**config.mk**
```make
export PLATFORM = asap7
export DESIGN_NAME = topk_stream_sorter
export DESIGN_NICKNAME = d
export VERILOG_FILES = /design/src/rtl/topk_stream_sorter.sv
export SDC_FILE = /design/constraint.sdc
export NUM_CORES = 1
export LEC_CHECK = 0
export BUFFER_PORTS_ARGS = -buffer_cell BUFx4_ASAP7_75t_R
export CAP_MARGIN = 20
export CORE_MARGIN = 0.5
export CORE_UTILIZATION = 55
export CORNER = WC
export CTS_CLUSTER_SIZE = 28
export DETAILED_ROUTE_END_ITERATION = 10
export MAX_ROUTING_LAYER = M5
export PLACE_DENSITY = 0.76
export SLEW_MARGIN = 20
export SYNTH_ARGS = -nofsm -noshare
export SYNTH_HDL_FRONTEND = slang
export SYNTH_SLANG_ARGS = --single-unit
export TNS_END_PERCENT = 50
```
**constraint.sdc**
```tcl
# times in ps, capacitances in fF
create_clock -name clk -period 1510 [get_ports clk]
set_clock_uncertainty 10 [all_clocks]
set_input_delay 226.5 -clock clk [delete_from_list [all_inputs] [get_ports clk]]
set_output_delay 226.5 -clock clk [all_outputs]
set_load 1 [all_outputs]
```
**src/rtl/topk_stream_sorter.sv**
```systemverilog
// ---------------------------------------------------------------------------
// topk_stream_sorter
//
// Streaming top-K selector. Candidates (distance, address) arrive one per
// cycle and are inserted into a sorted bank of K slots (slot 0 = nearest).
// Ordering is lexicographic on (dist, addr); an identical pair lands behind
// the entry already stored. After the candidate flagged in_last, the bank is
// drained in ascending order, one winner per out handshake, then the block
// re-arms for the next batch.
//
// Handshakes: a transfer happens on a rising clk edge where valid && ready.
// The producer holds its payload until the transfer. The block presents
// out_* from registers only and holds them while out_valid && !out_ready.
//
// Optional feature macro: TOPK_STATS_EN adds the seen_cnt output, a
// saturating count of accepted candidates in the current batch.
//
// Ports
//   clk        in   clock, rising edge
//   rst        in   synchronous active-low reset
//   in_valid   in   candidate present
//   in_ready   out  block accepts a candidate (high in COLLECT)
//   in_dist    in   candidate distance, unsigned
//   in_addr    in   candidate address
//   in_last    in   final candidate of the batch
//   out_valid  out  winner present (DRAIN only)
//   out_ready  in   consumer accepts the winner
//   out_dist   out  winner distance
//   out_addr   out  winner address
//   out_rank   out  winner rank, 0 = nearest
//   out_last   out  final winner of the batch
//   seen_cnt   out  accepted-candidate count (TOPK_STATS_EN only)
// ---------------------------------------------------------------------------
module topk_stream_sorter #(
   parameter  int DIST_W = 12,
   parameter  int ADDR_W = 3,
   parameter  int K      = 4,
   localparam int RANK_W = (K > 1) ? $clog2(K) : 1
) (
   input  logic              clk,
   input  logic              rst,
   input  logic              in_valid,
   output logic              in_ready,
   input  logic [DIST_W-1:0] in_dist,
   input  logic [ADDR_W-1:0] in_addr,
   input  logic              in_last,
   output logic              out_valid,
   input  logic              out_ready,
   output logic [DIST_W-1:0] out_dist,
   output logic [ADDR_W-1:0] out_addr,
   output logic [RANK_W-1:0] out_rank,
   output logic              out_last
`ifdef TOPK_STATS_EN
   ,
   output logic [15:0]       seen_cnt
`endif
);

   typedef enum logic {
      COLLECT = 1'b0,
      DRAIN   = 1'b1
   } state_t;

   state_t              state_q;
   logic [K-1:0]        vld_q;
   logic [DIST_W-1:0]   dist_q [K];
   logic [ADDR_W-1:0]   addr_q [K];
   logic [RANK_W-1:0]   rd_q;

   logic [K-1:0]        vld_d;
   logic [DIST_W-1:0]   dist_d [K];
   logic [ADDR_W-1:0]   addr_d [K];

   logic [K-1:0]        prec;
   logic                in_hs;
   logic                out_hs;
   logic                rd_at_end;
   logic [RANK_W-1:0]   nxt_idx;
   logic                out_last_c;

   // ------------------------------------------------------------------------
   // Parallel compare: prec[i] is set when the candidate sorts ahead of slot i.
   // Because the bank is sorted and invalid slots sit at the top, prec is a
   // thermometer code: all zeros below the insertion point, all ones from it.
   // ------------------------------------------------------------------------
   always_comb begin
      prec = '0;
      for (int i = 0; i < K; i++) begin
         prec[i] = !vld_q[i]
                || (in_dist <  dist_q[i])
                || ((in_dist == dist_q[i]) && (in_addr < addr_q[i]));
      end
   end

   // Insert-and-shift. A slot whose lower neighbour also lost to the candidate
   // takes that neighbour's contents; the first losing slot takes the
   // candidate. Slot K-1 falls off the end when the bank is full.
   always_comb begin : insert_logic
      int j;
      vld_d = vld_q;
      for (int i = 0; i < K; i++) begin
         j         = (i == 0) ? 0 : i - 1;
         dist_d[i] = dist_q[i];
         addr_d[i] = addr_q[i];
         if (prec[i]) begin
            if ((i != 0) && prec[j]) begin
               vld_d[i]  = vld_q[j];
               dist_d[i] = dist_q[j];
               addr_d[i] = addr_q[j];
            end else begin
               vld_d[i]  = 1'b1;
               dist_d[i] = in_dist;
               addr_d[i] = in_addr;
            end
         end
      end
   end

   // ------------------------------------------------------------------------
   // Drain-side read mux
   // ------------------------------------------------------------------------
   assign rd_at_end  = (rd_q == RANK_W'(K - 1));
   assign nxt_idx    = rd_at_end ? rd_q : rd_q + RANK_W'(1);
   assign out_last_c = rd_at_end || !vld_q[nxt_idx];

   assign in_ready  = (state_q == COLLECT);
   assign out_valid = (state_q == DRAIN) && vld_q[rd_q];
   assign out_dist  = (state_q == DRAIN) ? dist_q[rd_q] : '0;
   assign out_addr  = (state_q == DRAIN) ? addr_q[rd_q] : '0;
   assign out_rank  = (state_q == DRAIN) ? rd_q : '0;
   assign out_last  = (state_q == DRAIN) && out_last_c;

   assign in_hs  = in_valid && in_ready;
   assign out_hs = out_valid && out_ready;

   // ------------------------------------------------------------------------
   // State machine and slot bank
   // ------------------------------------------------------------------------
   always_ff @(posedge clk) begin
      if (!rst) begin
         state_q <= COLLECT;
         vld_q   <= '0;
         rd_q    <= '0;
         for (int i = 0; i < K; i++) begin
            dist_q[i] <= '0;
            addr_q[i] <= '0;
         end
      end else begin
         case (state_q)
            COLLECT: begin
               if (in_hs) begin
                  vld_q <= vld_d;
                  for (int i = 0; i < K; i++) begin
                     dist_q[i] <= dist_d[i];
                     addr_q[i] <= addr_d[i];
                  end
                  if (in_last) begin
                     state_q <= DRAIN;
                     rd_q    <= '0;
                  end
               end
            end
            DRAIN: begin
               if (out_hs) begin
                  if (out_last_c) begin
                     vld_q   <= '0;
                     rd_q    <= '0;
                     state_q <= COLLECT;
                  end else begin
                     rd_q <= rd_q + RANK_W'(1);
                  end
               end
            end
            default: state_q <= COLLECT;
         endcase
      end
   end

`ifdef TOPK_STATS_EN
   // Per-batch accepted-candidate count; frozen during DRAIN because in_ready
   // is low, cleared together with the vld bits at the end of the drain.
   logic [15:0] seen_cnt_q;

   always_ff @(posedge clk) begin
      if (!rst) begin
         seen_cnt_q <= '0;
      end else if (out_hs && out_last_c) begin
         seen_cnt_q <= '0;
      end else if (in_hs && (seen_cnt_q != 16'hFFFF)) begin
         seen_cnt_q <= seen_cnt_q + 16'd1;
      end
   end

   assign seen_cnt = seen_cnt_q;
`endif

endmodule

```
Word-level counts from Yosys, hierarchy flattened --
Memory sizes are Yosys's and may differ from the RTL's. A register that Yosys moved wholly into a read port is not among the register bits. Index checks and enable logic that the tools add are counted.
Operators by class: $add $sub $neg 1, magnitude comparators 10, eq/ne operators 13, muxes and demuxes 60, bitwise logic cells 9, reduce and logical (&&, ||, !) cells 27
Operators by type and width (count):
- 2-to-1 mux 12 bit | 12
- equality test 12 bit | 4
- < comparator 12 bit | 4
- 2-to-1 mux 3 bit | 12
- 2-to-1 mux 2 bit | 10
- 2-to-1 mux 1 bit | 18
- inequality test 2 x 1 -> 1 bit (second input constant) | 8
- AND reduction 4 bit | 4
- < comparator 3 bit | 4
- 2-to-1 mux 4 bit | 3
- logical OR 1 bit | 9
- logical AND 1 bit | 8
- bitwise OR 1 bit | 8
- case mux 4 bit (2 select lines) | 1
- < comparator 2 x 3 -> 1 bit (second input constant) | 2
- logical NOT 1 bit | 5
- binary-select mux 1 bit (select 2 bit) | 2
- case mux 2 bit (2 select lines) | 1
- AND reduction 3 bit | 1
- adder 2 x 1 -> 2 bit (second input constant) | 1
- equality test 2 bit (second input constant) | 1
- case mux 1 bit (2 select lines) | 1
- NOT 1 bit | 1
Word-level totals: register bits 7, bits in writable memories 60, input bits 20, output and inout port bits 20, word-level logic and storage cells 128, memories 2
Memories:
- dist_q | words 4, bits a word 12, rd ports 5, clocked after Yosys merged registers in 1, wr ports 4, line 66 | logic [DIST_W-1:0] dist_q [K];
- addr_q | words 4, bits a word 3, rd ports 5, clocked after Yosys merged registers in 1, wr ports 4, line 67 | logic [ADDR_W-1:0] addr_q [K];

Logic depth before layout (Yosys ltp) --
Gate-level depths: netlist of run 1.
depth after elaboration 11, mapped depth 11, depth with buffers taken out 7

Worst setup path before layout of run 1 --
OpenSTA, ideal clock, no wires.
path type input to register, start input port in_dist[8], end memory dist_q[1][0], setup time 27.6 ps, arrival 651.1 ps, data required time 1472.4 ps, setup slack 821.3 ps, stages 10, path buffers 3, cells stage by stage BUFx4f > AO22x1 > OR5x1 > OR3x1 > OA211x2 > OR2x2 > BUFx6f > NAND2x1 > AO32x1 > BUFx2
RTL lines:
- from (decl) | line 44 | input logic [DIST_W-1:0] in_dist,
- to (decl) | line 66

==> results.sh, run 1 <==
export IMPL_synthesis_nets=695
export IMPL_min_to="addr_q[3][0]"
export IMPL_crit_type="input port to register"
export IMPL_worstRegToRegCells=7
export IMPL_wl_per_cell_um=2.28
export IMPL_critPathArrivalTime_ps=888
export IMPL_status="completed"
export IMPL_syn_inst=675
export IMPL_fmax_ghz=1.21
export IMPL_cts_hold_buf=0
export IMPL_power_switching_mw=0.0340
export IMPL_die_w_um=13.0
export IMPL_power_leakage_nw=1020
export IMPL_dp_cells=694
export IMPL_rsz0062_at_grt="no"
export IMPL_fin_nets=637
export IMPL_cp_depth=8
export IMPL_ir_worst_vdd_v=0.000625
export IMPL_drv_cap=0
export IMPL_hold_viol_final=0
export IMPL_wl_m2_um=637
export IMPL_max_slew_margin_pct=22.2
export IMPL_cts_made_buffers=9
export IMPL_syn_cell_area_um2=79.7
export IMPL_hold_path_class="register to register"
export IMPL_die_area_um2=170
export IMPL_tightest_slew_ps=249
export IMPL_cts_resized=0
export IMPL_period_needed_ps=828
export IMPL_fin_util_pct=56.2
export IMPL_crit_required_ps=1570
export IMPL_final_common_cell="NAND2x1"
export IMPL_min_path_cells=2
export IMPL_numPortBuffers=39
export IMPL_final_cell_mix="NAND2x1 (82), DFFHQNx1 (68), INVx1 (56), BUFx4 (48), AO32x1 (46)"
export IMPL_start_util_pct=55.9
export IMPL_core_rowCount=44
export IMPL_area_growth_pct=0.494
export IMPL_internal_power_mw=0.0831
export IMPL_drive_above_1_share_pct=37.6
export IMPL_gp_congestion=0.645
export IMPL_grt_first_pass_wirelength_um=2550
export IMPL_critPathMaxFanout=31
export IMPL_cts_sinks=69
export IMPL_dr_first_iter_drc_count=221
export IMPL_finalMaxSlewViolations=0
export IMPL_n_antenna_cell=0
export IMPL_grt_overflow=0
export IMPL_root_buffer="BUFx4"
export IMPL_crit_path_end_kind="register"
export IMPL_via_count=5707
export IMPL_io_pins=40
export IMPL_r2r_end="dist_q[0][7]"
export IMPL_synth_seq_cells=69
export IMPL_wl_m3_um=802
export IMPL_m4_length_um=150
export IMPL_hpwl_um=1120
export IMPL_critPathBufInv=1
export IMPL_htreeDepth=3
export IMPL_syn_area_per_cell_um2=0.118
export IMPL_clock_latency_ps=93
export IMPL_cts_setup_buffers=0
export IMPL_fin_hold_ws_ps=96.2
export IMPL_cp_slowest_cell="OR2x2"
export IMPL_combPwrFrac_pct=25.1
export IMPL_core_um2=142
export IMPL_path_clk_slew_ps=35
export IMPL_viasPerCell=8.04
export IMPL_ys_seq_area_share_pct=25.3
export IMPL_dieHeight_um=13.0
export IMPL_regToRegStartpoint="dist_q[0][2]"
export IMPL_tns_ps=0
export IMPL_postRouteAntennaNets=0
export IMPL_setup_viol=0
export IMPL_worstHoldStart="addr_q[3][0]"
export IMPL_start_kind="input port"
export IMPL_synth_ff_type="DFFHQNx1"
export IMPL_yosysWarnings=1
export IMPL_synth_distinct_cells=34
export IMPL_max_stage_delay_ps=166
export IMPL_track_usage_pct=15.6
export IMPL_finalCritPeriodShare_pct=54.8
export IMPL_grt_pass1_vias=5189
export IMPL_drc=0
export IMPL_cellPowerDensity_nw_per_um2=1480
export IMPL_rrSetupSlack_ps=744
export IMPL_final_instance_count_excl_fill=710
export IMPL_switching_share_pct=28.7
export IMPL_async_flop_share_pct=0
export IMPL_clock_power_share_pct=31.5
export IMPL_cts_tree="built"
export IMPL_path_delay_family="simple AND/OR/NAND/NOR gates"
export IMPL_pwr_share_seq_pct=43.4
export IMPL_wl_um=1620
export IMPL_dr_pass1_iters=4
export IMPL_clk_path_buf_depth=2
export IMPL_cp_cell_sequence="BUFx4 -> AO22x1 -> OR5x1 -> OR3x1 -> OAI21x1 -> OR2x2 -> AND2x2 -> AO21x1"
export IMPL_grt_max_degree=35
worst max path at each step:
| stage | start | to |
|---|---|---|
| floorplan | in_dist[8] | dist_q[1][0] |
| global placement | in_dist[8] | dist_q[0][4] |
| detailed placement | in_dist[8] | dist_q[0][7] |
| CTS | register | out_dist[7] |
| global route | register | out_dist[7] |
| finish | in_dist[8] | dist_q[0][7] |
cell type report:
class	instances	area, um2
Inverter	56	2.45
Sequential cell	69	20.1
Tap cell	88	2.57
Timing Repair Buffer	43	4.27
Multi-Input combinational cell	438	48.4
Clock buffer	16	2.23
Fill cell	752	62.3
state kept, by name, summed over array words and instances (netlist names), named ones only:
name     cells
addr_q      12
dist_q      48
rd_q         2
state_q      1
vld_q        4
cells by family (layout without fill, tap and decap cells):
| family | Yosys count | count (layout) | synth area share (%) |
|---|---|---|---|
| simple gates | 198 | 198 | 22.2 |
| buf+inv | 168 | 115 | 14.0 |
| compound gates | 189 | 189 | 28.7 |
| xor+xnor | 35 | 35 | 7.15 |
| flops | 69 | 69 | 25.3 |
| fa+ha+maj | 16 | 16 | 2.63 |
tightest hold or removal path: stages, from the launching register on:
cell,delay [ps]
DFFHQNx1,81
INVx1,18
AO32x1,31
metal layers:
| metal | vias up | track usage (%) | part of all wire [%] |
|---|---|---|---|
| M3 | 351 | 24.2 | 50 |
| M7 | - | - | 0 |
| M4 | 40 | 2.18 | 9.3 |
| M6 | 0 | - | 0 |
| M2 | 3125 | 28.7 | 39 |
| M5 | 0 | 2.93 | 1.9 |
| M1 | 2191 | - | - |
power groups by stage:
stage          combinational [mW]  clock [mW]  sequential [mW]
6_report                   0.0297      0.0372           0.0512
5_1_grt                    0.0309      0.0390           0.0514
4_1_cts                    0.0294      0.0375           0.0512
3_5_place_dp               0.0293           0           0.0529
3_3_place_gp               0.0289           0           0.0528
2_1_floorplan              0.0294           0           0.0512
cell usage after synthesis (9+ instances only):
library cell | number | area, um2
BUFx2 | 92 | 6.71
NAND2x1 | 82 | 7.17
DFFHQNx1 | 69 | 20.1
INVx1 | 56 | 2.45
AO32x1 | 46 | 5.37
OA211x2 | 43 | 5.02
OR2x2 | 40 | 3.50
XOR2x2 | 23 | 3.69
AO21x1 | 22 | 1.92
AND2x2 | 19 | 1.66
OA21x2 | 19 | 1.94
OR3x1 | 18 | 1.57
AOI211x1 | 16 | 2.80
MAJx2 | 16 | 2.10
NOR2x1 | 16 | 1.40
BUFx3 | 14 | 1.22
AO22x1 | 10 | 1.31
AOI21x1 | 9 | 1.05
metrics by stage:
stage | area, um2 | total power [mW] | setup WS (ps)
after CTS | 80.1 | 0.118 | 691
after detailed placement | 77.8 | 0.0822 | 603
after floorplan | 79.7 | 0.0805 | 821
after global placement | 77.8 | 0.0817 | 614
after global routing | 80.1 | 0.121 | 667
final | 80.1 | 0.118 | 682
(Power assumes the default switching activity.)
==> run 2, diff against run 1 <==
==> constraint.sdc (replaced) <==
# times in ps, capacitances in fF
create_clock -name clk -period 780 [get_ports clk]
set_clock_uncertainty 10 [all_clocks]
set_input_delay 117 -clock clk [delete_from_list [all_inputs] [get_ports clk]]
set_output_delay 117 -clock clk [all_outputs]
set_load 1 [all_outputs]
==> run 2 against run 1 <==
Effect of this change: hold slack got worse by 36 ps; non-clock buffer count rose by 7; worst setup slack got worse by 580 ps; cell count rose by 0.70%; largest power group unchanged.
==> results.sh, run 2 (synthesis results as in run 1) <==
export IMPL_cp_slowest_cell="DFFHQNx1"
export IMPL_grt_overflow=0
export IMPL_viasPerCell=8.16
export IMPL_critPathArrivalTime_ps=553
export IMPL_finalWorstSetupSlack_ps=100
export IMPL_fin_util_pct=56.5
export IMPL_grt_pass1_vias=5153
export IMPL_n_antenna_cell=0
export IMPL_max_slew_margin_pct=36.9
export IMPL_final_cell_mix="NAND2x1 (82), DFFHQNx1 (68), INVx1 (56), BUFx4 (48), AO32x1 (46)"
export IMPL_status="completed"
export IMPL_internal_power_mw=0.148
export IMPL_io_pins=40
export IMPL_fmax_ghz=1.47
export IMPL_cts_setup_buffers=0
export IMPL_dp_cells=701
export IMPL_combPwrFrac_pct=26.7
export IMPL_largest_reg_flops=48
export IMPL_power_switching_mw=0.0646
export IMPL_final_instance_count_excl_fill=715
export IMPL_wl_um=1650
export IMPL_start_util_pct=55.9
export IMPL_drc=0
export IMPL_placed_cell_area_um2=78.8
export IMPL_hold_viol_final=0
export IMPL_cts_hold_buf=0
export IMPL_wl_per_cell_um=2.31
export IMPL_dieHeight_um=13.0
export IMPL_postRouteAntennaNets=0
export IMPL_root_buffer="BUFx4"
export IMPL_hold_path_class="input port to register"
export IMPL_fin_nets=644
export IMPL_finalCritPeriodShare_pct=87.1
export IMPL_cts_tree="built"
export IMPL_drive_above_1_share_pct=38.1
export IMPL_clk_path_buf_depth=2
export IMPL_cellPowerDensity_nw_per_um2=2660
export IMPL_grt_first_pass_wirelength_um=2600
export IMPL_tns_ps=0
export IMPL_period_needed_ps=680
export IMPL_max_stage_delay_ps=155
export IMPL_die_w_um=13.0
export IMPL_fin_hold_ws_ps=60.0
export IMPL_setup_viol=0
export IMPL_critPathMaxFanout=16
export IMPL_dr_pass1_iters=4
export IMPL_ir_worst_vdd_v=0.000867
export IMPL_cts_sinks=69
export IMPL_drv_cap=0
export IMPL_cts_made_buffers=9
export IMPL_track_usage_pct=15.9
export IMPL_path_clk_slew_ps=34
export IMPL_finalPower_mw=0.214
export IMPL_core_rowCount=44
export IMPL_numPortBuffers=39
export IMPL_cts_resized=0
export IMPL_hpwl_um=1170
export IMPL_rsz0062_at_grt="no"
export IMPL_via_count=5834
export IMPL_start_kind="register"
export IMPL_gp_congestion=0.633
export IMPL_cp_cell_sequence="INVx1 -> OA211x2 -> OA21x2 -> BUFx4"
export IMPL_dr_first_iter_drc_count=150
export IMPL_clock_latency_ps=93
export IMPL_final_common_cell="NAND2x1"
export IMPL_crit_type="register to output pin"
export IMPL_switching_share_pct=30.2
export IMPL_fin_area_um2=80.5
export IMPL_grt_max_degree=34
export IMPL_regMostFlops="dist_q"
export IMPL_pwr_share_seq_pct=46.3
export IMPL_core_um2=142
export IMPL_finalMaxSlewViolations=0
export IMPL_crit_required_ps=653
export IMPL_power_leakage_nw=1040
export IMPL_tightest_slew_ps=202
export IMPL_reg_top3="dist_q: 48 flops, addr_q: 12 flops, vld_q: 4 flops"
export IMPL_fillers=710
export IMPL_pre_cts_ws_ps=132
export IMPL_clock_power_share_pct=27.0
export IMPL_die_area_um2=170
export IMPL_htreeDepth=3
export IMPL_crit_path_end_kind="output pin"
export IMPL_area_growth_pct=1.01
[run 2: cell types whose count changed in the layout (fill, tap and decap cells not counted), sizes merged]
cell	before	now
BUF	59	64
[run 2: final cells by class]
cell class / count / area (um2) / area share [%]
Multi-Input combinational cell: 438 / 48.4 / 60.1
Sequential cell: 69 / 20.1 / 25.0
Clock buffer: 14 / 1.63 / 2.03
Timing Repair Buffer: 50 / 5.28 / 6.56
Tap cell: 88 / 2.57 / 3.19
Inverter: 56 / 2.45 / 3.04
[run 2: worst paths after layout]
path | from | to | slack, ps | cells after the start
worst max-delay path | register | out_dist[7] | 100 | 4
worst min-delay path | rst | state_q | 60 | 2
worst max register to register | dist_q[0][9] | dist_q[1][6] | 183 | 8
worst min register to register | addr_q[3][0] | addr_q[3][0] | 92 | 2
[run 2: power groups by stage]
stage	combinational (mW)	sequential (mW)	clock, mW
6_report	0.0572	0.0990	0.0578
5_1_grt	0.0596	0.0995	0.0609
3_5_place_dp	0.0566	0.102	0
2_1_floorplan	0.0560	0.0989	0
3_3_place_gp	0.0557	0.102	0
4_1_cts	0.0568	0.0990	0.0580
[run 2: critical path, delay by kind of cell (launching register included)]
family | cells | cell delay [ps]
buffers and inverters | 2 | 160
AOI/OAI and AO/OA | 2 | 142
DFF | 1 | 155
[run 2: metal layers]
metal / global-route usage (%) / vias up / wire, um
M1: - / 2201 / -
M2: 30.0 / 3211 / 630
M3: 23.9 / 371 / 795
M4: 2.62 / 51 / 183
M5: 3.15 / 0 / 39
M6: - / 0 / 0
M7: - / - / 0
==> run 3, diff against run 2 <==
--- a/config.mk
+++ b/config.mk
@@ -8,12 +8,12 @@
 export BUFFER_PORTS_ARGS = -buffer_cell BUFx4_ASAP7_75t_R
 export CAP_MARGIN = 20
 export CORE_MARGIN = 0.5
-export CORE_UTILIZATION = 55
+export CORE_UTILIZATION = 26
 export CORNER = WC
 export CTS_CLUSTER_SIZE = 28
 export DETAILED_ROUTE_END_ITERATION = 10
 export MAX_ROUTING_LAYER = M5
-export PLACE_DENSITY = 0.76
+export PLACE_DENSITY = 0.44
 export SLEW_MARGIN = 20
 export SYNTH_ARGS = -nofsm -noshare
 export SYNTH_HDL_FRONTEND = slang
==> run 3 against run 2 <==
Effect of this change: clock power up 14%; global-route usage shrank 7.3 points; sequential share of layout area fell by 0.30 points; non-clock buffer count decreased by 2; via count is 4.2% lower; worst setup slack gained 1.9 ps; cell area increased by 1.2%; register-to-register slack worse by 39 ps; first-iteration DRC count down 13%; critical path depth did not move; critical endpoint is now out_dist[9]; hold slack gained 0.88 ps; flip-flop and latch count unchanged; highest routed layer unchanged.
==> results.sh, run 3 (synthesis results as in run 1) <==
export IMPL_htreeDepth=3
export IMPL_cts_setup_buffers=0
export IMPL_fillers=1368
export IMPL_hpwl_um=1370
export IMPL_numPortBuffers=39
export IMPL_crit_type="register to output pin"
export IMPL_cellPowerDensity_nw_per_um2=2720
export IMPL_clk_path_buf_depth=2
export IMPL_cts_tree="built"
export IMPL_ir_worst_vdd_v=0.000621
export IMPL_grt_overflow=0
export IMPL_fin_nets=642
export IMPL_period_needed_ps=678
export IMPL_start_kind="register"
export IMPL_fin_util_pct=27.0
export IMPL_finalPower_mw=0.222
export IMPL_worstHoldStart="rst"
export IMPL_hold_viol_final=0
export IMPL_cp_slowest_cell="DFFHQNx1"
export IMPL_wl_per_cell_um=2.49
export IMPL_largest_reg_flops=48
export IMPL_core_um2=301
export IMPL_die_w_um=18.5
export IMPL_via_count=5590
export IMPL_pre_cts_ws_ps=102
export IMPL_finalWorstSetupSlack_ps=102
export IMPL_clock_latency_ps=94
export IMPL_cts_resized=0
export IMPL_hold_path_class="input port to register"
export IMPL_finalMaxSlewViolations=0
export IMPL_max_slew_margin_pct=40.9
export IMPL_drive_above_1_share_pct=38.1
export IMPL_tns_ps=0
export IMPL_path_clk_slew_ps=35
export IMPL_core_rowCount=64
export IMPL_io_pins=40
export IMPL_path_delay_family="buffers and inverters"
export IMPL_max_stage_delay_ps=154
export IMPL_dieHeight_um=18.5
export IMPL_wl_um=1880
export IMPL_postRouteAntennaNets=0
export IMPL_dp_cells=739
export IMPL_grt_first_pass_wirelength_um=2810
export IMPL_status="completed"
export IMPL_regMostFlops="dist_q"
export IMPL_fin_area_um2=81.4
export IMPL_track_usage_pct=8.64
export IMPL_tightest_slew_ps=189
export IMPL_drc=0
export IMPL_cts_sinks=69
export IMPL_critPathMaxFanout=16
export IMPL_root_buffer="BUFx4"
export IMPL_power_leakage_nw=1020
export IMPL_viasPerCell=7.40
export IMPL_gp_congestion=0.596
export IMPL_grt_pass1_vias=5120
export IMPL_setup_viol=0
export IMPL_regToRegStartpoint="dist_q[0][9]"
export IMPL_drv_cap=0
export IMPL_critPathBufInv=2
export IMPL_cp_cell_sequence="INVx1 -> OA211x2 -> OA21x2 -> BUFx4"
export IMPL_fmax_ghz=1.48
export IMPL_cts_made_buffers=9
export IMPL_die_area_um2=342
export IMPL_placed_cell_area_um2=79.5
export IMPL_grt_max_degree=33
export IMPL_final_cell_mix="NAND2x1 (82), DFFHQNx1 (68), INVx1 (56), BUFx4 (48), AO32x1 (46)"
export IMPL_dr_pass1_iters=4
export IMPL_crit_path_end_kind="output pin"
export IMPL_reg_top3="dist_q: 48 flops, addr_q: 12 flops, vld_q: 4 flops"
export IMPL_crit_required_ps=653
export IMPL_area_growth_pct=2.21
export IMPL_rsz0062_at_grt="no"
export IMPL_dr_first_iter_drc_count=130
export IMPL_critPathArrivalTime_ps=551
export IMPL_n_antenna_cell=0
export IMPL_final_common_cell="NAND2x1"
export IMPL_fin_hold_ws_ps=60.9
export IMPL_finalCritPeriodShare_pct=86.9
export IMPL_cts_hold_buf=0
export IMPL_start_util_pct=26.4
export IMPL_final_instance_count_excl_fill=755
run 3: cell type report:
type / count / area [um2] / share of cell area [%]
clock buffers: 15 / 1.88 / 2.31
clock inverters: 1 / 0.0729 / 0.0895
inverters: 56 / 2.45 / 3.01
multi-input cells: 438 / 48.4 / 59.4
flip-flops and latches: 69 / 20.1 / 24.7
well taps: 128 / 3.73 / 4.58
repair buffers: 48 / 4.75 / 5.84
run 3: worst paths after layout:
path,endpoint,slack (ps),cells after the start
worst max-delay path,out_dist[9],102,4
worst min-delay path,state_q,61,2
worst max register to register,dist_q[1][6],144,8
worst min register to register,addr_q[3][0],94,2
run 3: routing by layer:
layer,routed length (um),vias to the layer above,global-route usage [%]
M1,-,2199,-
M2,799,3121,15.3
M3,940,228,13.9
M4,101,42,1.31
M5,37,0,1.68
M6,0,0,-
M7,0,-,-
run 3: power by group:
part | switching [mW] | internal (mW) | leakage [nW]
clock network | 0.0311 | 0.0346 | 34.3
logic | 0.0275 | 0.0287 | 809
registers | 0.00858 | 0.0903 | 181
